File: src/rtl/baud_pkg.sv
`default_nettype none
// +----------------------------------------------------------------------+
// | baud_pkg                                                             |
// | Rate codes, baud constants and the elaboration-time divisor function.|
// | Revision: 1.0                                                        |
// +----------------------------------------------------------------------+
package baud_pkg;

  localparam int unsigned FRAC_W = 8;

  localparam logic [2:0] c_sel_9600   = 3'd0;
  localparam logic [2:0] c_sel_19200  = 3'd1;
  localparam logic [2:0] c_sel_38400  = 3'd2;
  localparam logic [2:0] c_sel_57600  = 3'd3;
  localparam logic [2:0] c_sel_115200 = 3'd4;
  localparam logic [2:0] c_sel_230400 = 3'd5;
  localparam logic [2:0] c_sel_460800 = 3'd6;
  localparam logic [2:0] c_sel_custom = 3'd7;

  localparam int unsigned c_baud_9600   = 9600;
  localparam int unsigned c_baud_19200  = 19200;
  localparam int unsigned c_baud_38400  = 38400;
  localparam int unsigned c_baud_57600  = 57600;
  localparam int unsigned c_baud_115200 = 115200;
  localparam int unsigned c_baud_230400 = 230400;
  localparam int unsigned c_baud_460800 = 460800;

  function automatic int unsigned baud_of_sel(input logic [2:0] sel);
    case (sel)
      c_sel_19200:  return c_baud_19200;
      c_sel_38400:  return c_baud_38400;
      c_sel_57600:  return c_baud_57600;
      c_sel_115200: return c_baud_115200;
      c_sel_230400: return c_baud_230400;
      c_sel_460800: return c_baud_460800;
      default:      return c_baud_9600;
    endcase
  endfunction

  // CLK_HZ / (baud * oversample) as fixed point with FRAC_W fraction bits, truncated.
  function automatic logic [63:0] calc_div(input int unsigned clk_hz,
                                           input int unsigned baud,
                                           input int unsigned os);
    logic [63:0] num;
    logic [63:0] den;
    num = {32'd0, clk_hz} << FRAC_W;
    den = {32'd0, baud} * {32'd0, os};
    return num / den;
  endfunction

endpackage
`default_nettype wire

File: src/rtl/baud_frac_div.sv
`default_nettype none
// +----------------------------------------------------------------------+
// | baud_frac_div                                                        |
// | Main interval counter (plus optional fractional accumulator when     |
// | BAUD_TICK_GEN_FRAC_EN is defined); produces the oversample tick.     |
// | Revision: 1.0                                                        |
// +----------------------------------------------------------------------+
module baud_frac_div
  import baud_pkg::*;
#(
  parameter int unsigned DIV_W = 24
) (
  input  logic                    clk,
  input  logic                    rst,
  input  logic                    i_en,
  input  logic                    i_clr,
  input  logic [DIV_W+FRAC_W-1:0] i_div,
  output logic                    o_wrap,
  output logic                    o_rx_tick
);

  logic [DIV_W-1:0] r_cnt;
  logic [DIV_W-1:0] w_last;
  logic             w_extra;
  logic             r_rx_tick;

`ifdef BAUD_TICK_GEN_FRAC_EN
  logic [FRAC_W-1:0] r_acc;
  logic              r_extra;
  logic [FRAC_W:0]   w_acc_sum;

  assign w_acc_sum = {1'b0, r_acc} + {1'b0, i_div[FRAC_W-1:0]};
  assign w_extra   = r_extra;

  // Carry out of the accumulator stretches the following interval by one cycle.
  always_ff @(posedge clk) begin
    if (rst || i_clr) begin
      r_acc   <= '0;
      r_extra <= 1'b0;
    end else if (o_wrap) begin
      r_acc   <= w_acc_sum[FRAC_W-1:0];
      r_extra <= w_acc_sum[FRAC_W];
    end
  end
`else
  logic w_unused_frac;
  assign w_unused_frac = ^i_div[FRAC_W-1:0];
  assign w_extra       = 1'b0;
`endif

  assign w_last = i_div[DIV_W+FRAC_W-1:FRAC_W] - DIV_W'(1) + {{(DIV_W-1){1'b0}}, w_extra};
  assign o_wrap = i_en && (r_cnt == w_last);

  always_ff @(posedge clk) begin
    if (rst || i_clr) begin
      r_cnt     <= '0;
      r_rx_tick <= 1'b0;
    end else begin
      r_rx_tick <= o_wrap;
      if (i_en) begin
        r_cnt <= o_wrap ? '0 : r_cnt + DIV_W'(1);
      end
    end
  end

  assign o_rx_tick = r_rx_tick;

endmodule
`default_nettype wire

File: src/rtl/baud_tick_gen.sv
`default_nettype none
// +----------------------------------------------------------------------+
// | baud_tick_gen                                                        |
// | Oversample/bit tick generator with rate table, custom divisor and    |
// | glitch-free rate switching. Macro: BAUD_TICK_GEN_FRAC_EN.            |
// | Revision: 1.0                                                        |
// +----------------------------------------------------------------------+
module baud_tick_gen
  import baud_pkg::*;
#(
  parameter int unsigned CLK_HZ     = 100000000,
  parameter int unsigned OVERSAMPLE = 16,
  parameter int unsigned DIV_W      = 24
) (
  input  logic                    clk,
  input  logic                    rst,
  input  logic                    en,
  input  logic [2:0]              select,
  input  logic [DIV_W+FRAC_W-1:0] custom_div,
  output logic                    rx_tick,
  output logic                    tx_tick,
  output logic                    baud_clk,
  output logic                    rate_ack
);

  localparam int unsigned          c_dw       = DIV_W + FRAC_W;
  localparam int unsigned          c_sub_w    = $clog2(OVERSAMPLE);
  localparam logic [c_sub_w-1:0]   c_sub_mid  = c_sub_w'(OVERSAMPLE / 2 - 1);
  localparam logic [c_sub_w-1:0]   c_sub_last = c_sub_w'(OVERSAMPLE - 1);
  localparam logic [c_dw-1:0]      c_min_div  = c_dw'(2) << FRAC_W;

  logic [c_dw-1:0]    w_tab [8];
  logic [c_dw-1:0]    r_pend;
  logic [c_dw-1:0]    r_act;
  logic [c_sub_w-1:0] r_sub;
  logic               r_tx_tick;
  logic               r_baud_clk;
  logic               r_rate_ack;
  logic               w_wrap;
  logic               w_load;

  // Fixed-rate divisors, clamped to 2.0 at elaboration.
  for (genvar gi = 0; gi < 7; gi++) begin : g_tab
    localparam logic [63:0] c_raw = calc_div(CLK_HZ, baud_of_sel(3'(gi)), OVERSAMPLE);
    assign w_tab[gi] = (c_raw[c_dw-1:FRAC_W] < DIV_W'(2)) ? c_min_div : c_raw[c_dw-1:0];
  end

  assign w_tab[7] = (custom_div[c_dw-1:FRAC_W] < DIV_W'(2)) ? c_min_div : custom_div;

  // A running link only switches rate right after a bit boundary; an idle one switches at once.
  assign w_load = (r_pend != r_act) && (!en || r_tx_tick);

  baud_frac_div #(
    .DIV_W (DIV_W)
  ) u_div (
    .clk       (clk),
    .rst       (rst),
    .i_en      (en),
    .i_clr     (w_load),
    .i_div     (r_act),
    .o_wrap    (w_wrap),
    .o_rx_tick (rx_tick)
  );

  always_ff @(posedge clk) begin
    if (rst) begin
      r_pend     <= w_tab[0];
      r_act      <= w_tab[0];
      r_sub      <= '0;
      r_tx_tick  <= 1'b0;
      r_baud_clk <= 1'b0;
      r_rate_ack <= 1'b0;
    end else begin
      r_pend     <= w_tab[select];
      r_rate_ack <= w_load;
      if (w_load) begin
        r_act      <= r_pend;
        r_sub      <= '0;
        r_tx_tick  <= 1'b0;
        r_baud_clk <= 1'b0;
      end else begin
        r_tx_tick <= w_wrap && (r_sub == c_sub_last);
        if (w_wrap) begin
          r_sub <= r_sub + c_sub_w'(1);
          if ((r_sub == c_sub_mid) || (r_sub == c_sub_last)) begin
            r_baud_clk <= ~r_baud_clk;
          end
        end
      end
    end
  end

  assign tx_tick  = r_tx_tick;
  assign baud_clk = r_baud_clk;
  assign rate_ack = r_rate_ack;

endmodule
`default_nettype wire

File: config.mk
export PLATFORM = ihp-sg13g2
export DESIGN_NAME = baud_tick_gen
export DESIGN_NICKNAME = d
export VERILOG_FILES = /design/src/rtl/baud_pkg.sv /design/src/rtl/baud_frac_div.sv /design/src/rtl/baud_tick_gen.sv
export SDC_FILE = /design/constraint.sdc
export NUM_CORES = 1
export LEC_CHECK = 0
export BUFFER_PORTS_ARGS = -buffer_cell sg13g2_buf_2
export CORE_MARGIN = 20
export CORE_UTILIZATION = 29
export DETAILED_ROUTE_END_ITERATION = 8
export GPL_TIMING_DRIVEN = 0
export PLACE_DENSITY_LB_ADDON = 0.08
export SYNTH_ARGS = -nofsm -noshare
export SYNTH_HDL_FRONTEND = slang
export SYNTH_SLANG_ARGS = --single-unit
File: constraint.sdc
create_clock -name clk -period 5.52 [get_ports clk]
set_clock_uncertainty 0.05 [all_clocks]
set_input_delay 0.276 -clock clk [delete_from_list [all_inputs] [get_ports clk]]
set_output_delay 0.276 -clock clk [all_outputs]
set_load 0.05 [all_outputs]
# Word-level counts from Yosys, hierarchy flattened
# Index checks and enable logic that the tools add are counted.
# W data, S select, Z words.
op_classes:
  addsub: 3
  n_lt_le_gt_ge: 2
  n_eq_ne: 4
  muxes: 5
  n_bitwise: 2
  reduce_logical: 9
op_table:
  columns: ["operator", "n"]
  rows:
  - ["$bmux W32 S3", 1]
  - ["$mux W32", 3]
  - ["$ne A32 B32 Y1", 1]
  - ["$add A24 B1 Y24 const B", 1]
  - ["$eq A24 B24 Y1", 1]
  - ["$lt A24 B2 Y1 const B", 1]
  - ["$mux W24", 1]
  - ["$sub A24 B1 Y24 const B", 1]
  - ["$add A4 B1 Y4 const B", 1]
  - ["$eq A4 B3 Y1 const B", 1]
  - ["$eq A4 B4 Y1 const B", 1]
  - ["$ge A4 B4 Y1 const B", 1]
  - ["$not A3 Y4", 1]
  - ["$logic_and A1 B1 Y1", 3]
  - ["$logic_or A1 B1 Y1", 3]
  - ["$reduce_and A2 Y1", 1]
  - ["$reduce_or A2 Y1", 1]
  - ["$logic_not A1 Y1", 1]
  - ["$not A1 Y1", 1]
totals:
  register_bits: 96
  input_bits: 38
  output_inout_bits: 4

# Longest topological paths before layout
depth:
  depth_word: 5
  depth_mapped: 12
  mapped_depth_nobuf: 7

# By module
# From an unflattened synthesis, not the netlist that was laid out.
unflattened:
  hier_cells: 585
  hier_area_um2: 10320.2
by_module_without_submodules:
  columns: ["module", "n_inst", "cells_per_inst", "area_each_um2", "seq_area_each_um2"]
  rows:
  - ["baud_tick_gen", 1, 331, 6481.0, 3478.2]
  - ["baud_frac_div", 1, 254, 3839.2, 1224.7]

# Least setup slack after synthesis
# OpenSTA, ideal clock, no wires.
synth_path:
  kind: "reg-to-reg"
  from: "register r_act[12]"
  to: "register r_baud_clk, in the netlist baud_clk"
  setup_ps: 122
  t_arrival_ps: 1603
  required_time_ps: 5348
  slack_ps: 3745
  stages_incl_launch_ff: 11
  path_buffers: 3
  synth_period_minus_slack_ps: 1775
  path_cell_list: "dfrbpq_1 buf_16 nor4_2 and3_1 buf_8 nand3_1 mux2_1 nand4_1 buf_1 nor4_2 mux2_1"
synth_between:
  elab_chain_len: 4
synth_rtl:
  columns: ["item", "line_no", "text"]
  rows:
  - ["start: declaration", "baud_tick_gen.sv:34", "logic [c_dw-1:0] r_act;"]
  - ["start signal: assignment", "baud_tick_gen.sv:68", "r_act <= w_tab[0];"]
  - ["start signal: assignment", "baud_tick_gen.sv:77", "r_act <= r_pend;"]
  - ["$sub A24 B1 Y24", "baud_frac_div.sv:51", "assign w_last = i_div[DIV_W+FRAC_W-1:FRAC_W] - DIV_W'(1) + {{(DIV_W-1){1'b0}}, w_extra};"]
  - ["$eq A24 B24 Y1", "baud_frac_div.sv:52", "assign o_wrap = i_en && (r_cnt == w_last);"]
  - ["$logic_and A1 B1 Y1", "baud_frac_div.sv:52", null]
  - ["$reduce_and A2 Y1 (no line)", null, null]
  - ["end signal: assignment", "baud_tick_gen.sv:86", "r_baud_clk <= ~r_baud_clk;"]
  - ["end: declaration", "baud_tick_gen.sv:37", "logic r_baud_clk;"]
# Several ways; a longest one is shown, not always the timed one.
# A chain may end at the register's enable or synchronous reset.

# Worst setup path in the final report
layout_path:
  from: "register r_act[12]"
  to: "register u_div.r_cnt[21]"
layout_between:
  elab_chain_len: 4
layout_rtl:
  columns: ["item", "line_no", "text"]
  rows:
  - ["$sub A24 B1 Y24", "baud_frac_div.sv:51", null]
  - ["$eq A24 B24 Y1", "baud_frac_div.sv:52", null]
  - ["$logic_and A1 B1 Y1", "baud_frac_div.sv:52", null]
  - ["$mux W24", "baud_frac_div.sv:61", "r_cnt <= o_wrap ? '0 : r_cnt + DIV_W'(1);"]
  - ["end signal: assignment", "baud_frac_div.sv:61", null]
  - ["end: declaration", "baud_frac_div.sv:22", "logic [DIV_W-1:0] r_cnt;"]
# Several ways; a longest one is shown, not always the timed one.

==> run_results.csv <==
group,metric,value,unit
outcome,status,"complete, but fails checks",
outcome,violations,"max-fanout violations",
clock_tree,clockBufferDepth,2,
placed_design,dp_hpwl,16100,um
sta,post-route-period-util,45.3,%
setup_path,r2r_end,"u_div.r_cnt[21]$_SDFFE_PP0P_",
synth,ys_seq_area_share,46.3,%
sta,slew_headroom,84.6,%
clock_tree,root_buffer,"buf_8",
die,die_area,51600,sq um
synth,synth-seq-cells,96,
grt,grt_overflow_total,0,
die,io_pins,42,
routing,viasPerCell,5.57,
grt,antenna_found_initial,0,
setup_path,worstSetupStartpointType,"flop",
setup_path,crit_type,"reg -> reg",
placed_design,dp_cells,759,
routing,drt_iter0_drc,122,
setup_path,cp_max_fo,8,
routing,post_drt_wl_per_cell,25.5,um
worst_hold_path,hold_class,"in -> reg",
die,initial_core_util,30.0,%
sta,min_period,2500,ps
grt,grt_max_degree,17,
routing,first_pass_iters,4,
pwr,ir_worst_vdd,4.27,mV
pwr,leakage,1410,nW
synth,synthCells,603,
clock_tree,cts_buffers,17,
clock_tree,cts_sinks,96,
clock_tree,clkTransAtPathRegs,30,ps
sta,drv_fanout,1,
finish,fill_cells,2202,
synth,yosys_warnings,1,
setup_path,crit_required,5640,ps
sta,worst_slack,3020,ps
worst_hold_path,hold_start,"custom_div[22]",
grt,track_usage,5.34,%
placed_design,port-buffer-count,38,
sta,tns,0,ps
clock_tree,htreeDepth,4,
finish,drive_above_1_share,12.8,%
flow_run,cap_viol_max_count,0,
setup_path,rrSetupSlack,3020,ps
sta,finalSetupViolCount,0,
setup_path,reg2regPathDepth,14,
clock_tree,cts_setup_buffers,0,
synth,synth.cell_area,10100,sq um
sta,fmax,0.400,GHz
finish,finalNonFillerCells,776,
clock_tree,clk_latency,300,ps
die,dieWidth,227,um
sta,holdWs,84.1,ps
placed_design,dp_slack,2980,ps
synth,syn_area_per_cell,16.8,sq um
finish,antenna_cells,0,
clock_tree,cts_resized,0,
finish,finish.utilization,35.7,%
setup_path,worst_setup_path_end_kind,"flop",
placed_design,place_area,11300,sq um
routing,vias,4321,
die,die_y,227,um
sta,worst_slew_pin_slew,386,ps
clock_tree,cts_tree,"built",
finish,num-nets-final,816,
placed_design,gp_congestion,0.538,
finish,layout_common_cells,"96 x dfrbpq_1, 96 x tiehi, 64 x xnor2_1, 62 x buf_1, 51 x nand2_1",
setup_path,rr_startpoint,"r_act[12]$_SDFFE_PP0P_",
sta,finalMaxSlewViolations,0,
die,core-area,33900,sq um
grt,grt_pass1_vias,4554,
die,tapCellCount,0,
pwr,powerDensity,141,nW/um^2
worst_hold_path,whs_path_depth,2,
routing,antenna_left,0,
clock_tree,ctsHoldBuffers,0,
finish,final_area,12100,sq um
routing,wl,19800,um
sta,finalHoldViolations,0,
setup_path,cp_data_arrival_time,2630,ps
die,rows,48,
worst_hold_path,holdPathEnd,"r_pend[22]$_SDFF_PP0_",
routing,drc,0,
synth,synthDistinctLibCells,35,
grt,grt_pass1_wl,30900,um
sta,grt_setup_unrepaired,"no",
pwr,totalPowerFinal,1.70,mW
finish,syn2layout_area_growth,19.2,%
==> layer usage <==
metal   GRT usage (%)  share of wire, %  routed length, um
Metal3           8.44                43               8550
Metal4          0.120               2.6                511
Metal2           13.4                54              10700
Metal5              0                 0                  0
==> area by class of cell <==
class / instances / area (sq um) / area share [%]
buffer: 54 / 584 / 4.83
clock buffer: 17 / 749 / 6.19
inverter: 11 / 59.9 / 0.495
multi-input combinational: 441 / 4790 / 39.6
sequential: 96 / 4700 / 38.9
tie: 96 / 697 / 5.76
timing repair buffer: 61 / 512 / 4.23
==> registers in the layout, indices dropped and copies added, names as in the netlist <==
signal	cells
r_act	32
r_pend	32
u_div.r_cnt	24
r_sub	4
baud_clk	1
rate_ack	1
tx_tick	1
u_div.o_rx_tick	1
==> cells in the mapped netlist <==
master / n / area [sq um]
a21o_1: 4 / 50.8
a21oi_1: 40 / 363
a21oi_2: 1 / 14.5
a221oi_1: 2 / 29.0
a22oi_1: 6 / 65.1
and2_1: 26 / 236
and3_1: 4 / 50.8
and4_1: 11 / 160
buf_1: 39 / 283
buf_16: 3 / 136
buf_2: 5 / 45.4
buf_4: 5 / 72.6
buf_8: 2 / 47.2
dfrbpq_1: 96 / 4700
inv_1: 11 / 59.9
mux2_1: 12 / 218
nand2_1: 51 / 370
nand2b_1: 38 / 345
nand3_1: 28 / 254
nand3b_1: 6 / 76.2
nand4_1: 21 / 229
nor2_1: 23 / 167
nor2_2: 20 / 218
nor2b_1: 9 / 81.6
nor2b_2: 1 / 12.7
nor3_1: 15 / 136
nor4_1: 11 / 120
nor4_2: 7 / 152
o21ai_1: 7 / 63.5
or2_1: 5 / 45.4
or3_1: 7 / 88.9
or4_1: 3 / 43.5
tiehi: 1 / 7.26
xnor2_1: 64 / 929
xor2_1: 19 / 276
==> worst max path at each step <==
stage | from | to
2_1_floorplan | r_act[12]$_SDFFE_PP0P_ | baud_clk$_SDFFE_PP0P_
3_3_place_gp | r_act[12]$_SDFFE_PP0P_ | u_div.r_cnt[12]$_SDFFE_PP0P_
3_5_place_dp | r_act[12]$_SDFFE_PP0P_ | u_div.r_cnt[21]$_SDFFE_PP0P_
4_1_cts | r_act[12]$_SDFFE_PP0P_ | u_div.r_cnt[21]$_SDFFE_PP0P_
5_1_grt | r_act[12]$_SDFFE_PP0P_ | u_div.r_cnt[19]$_SDFFE_PP0P_
6_report | r_act[12]$_SDFFE_PP0P_ | u_div.r_cnt[21]$_SDFFE_PP0P_
==> critical path: stages (launching register included) <==
cell	delay, ps
dfrbpq_1	200
buf_16	80
buf_1	150
nor4_2	350
and3_1	210
buf_8	90
nand3_1	80
mux2_1	190
nand4_1	110
buf_1	150
o21ai_1	120
buf_4	170
buf_16	90
buf_1	250
nor2_2	90
==> report_power, final <==
group          internal (mW)  switching [mW]
Sequential             0.953         0.00595
Combinational         0.0428          0.0578
Clock                  0.434           0.210
==> cell families after synthesis <==
group | share of synthesized area (%)
AOI/OAI and AO/OA | 5.77
xor gates and xnor gates | 11.9
buffers and inverters | 6.35
DFF | 46.3
muxes | 2.15
other | 0.0715
and+or+nand+nor | 27.4
No activity file was read; power rests on OpenSTA's default activity.
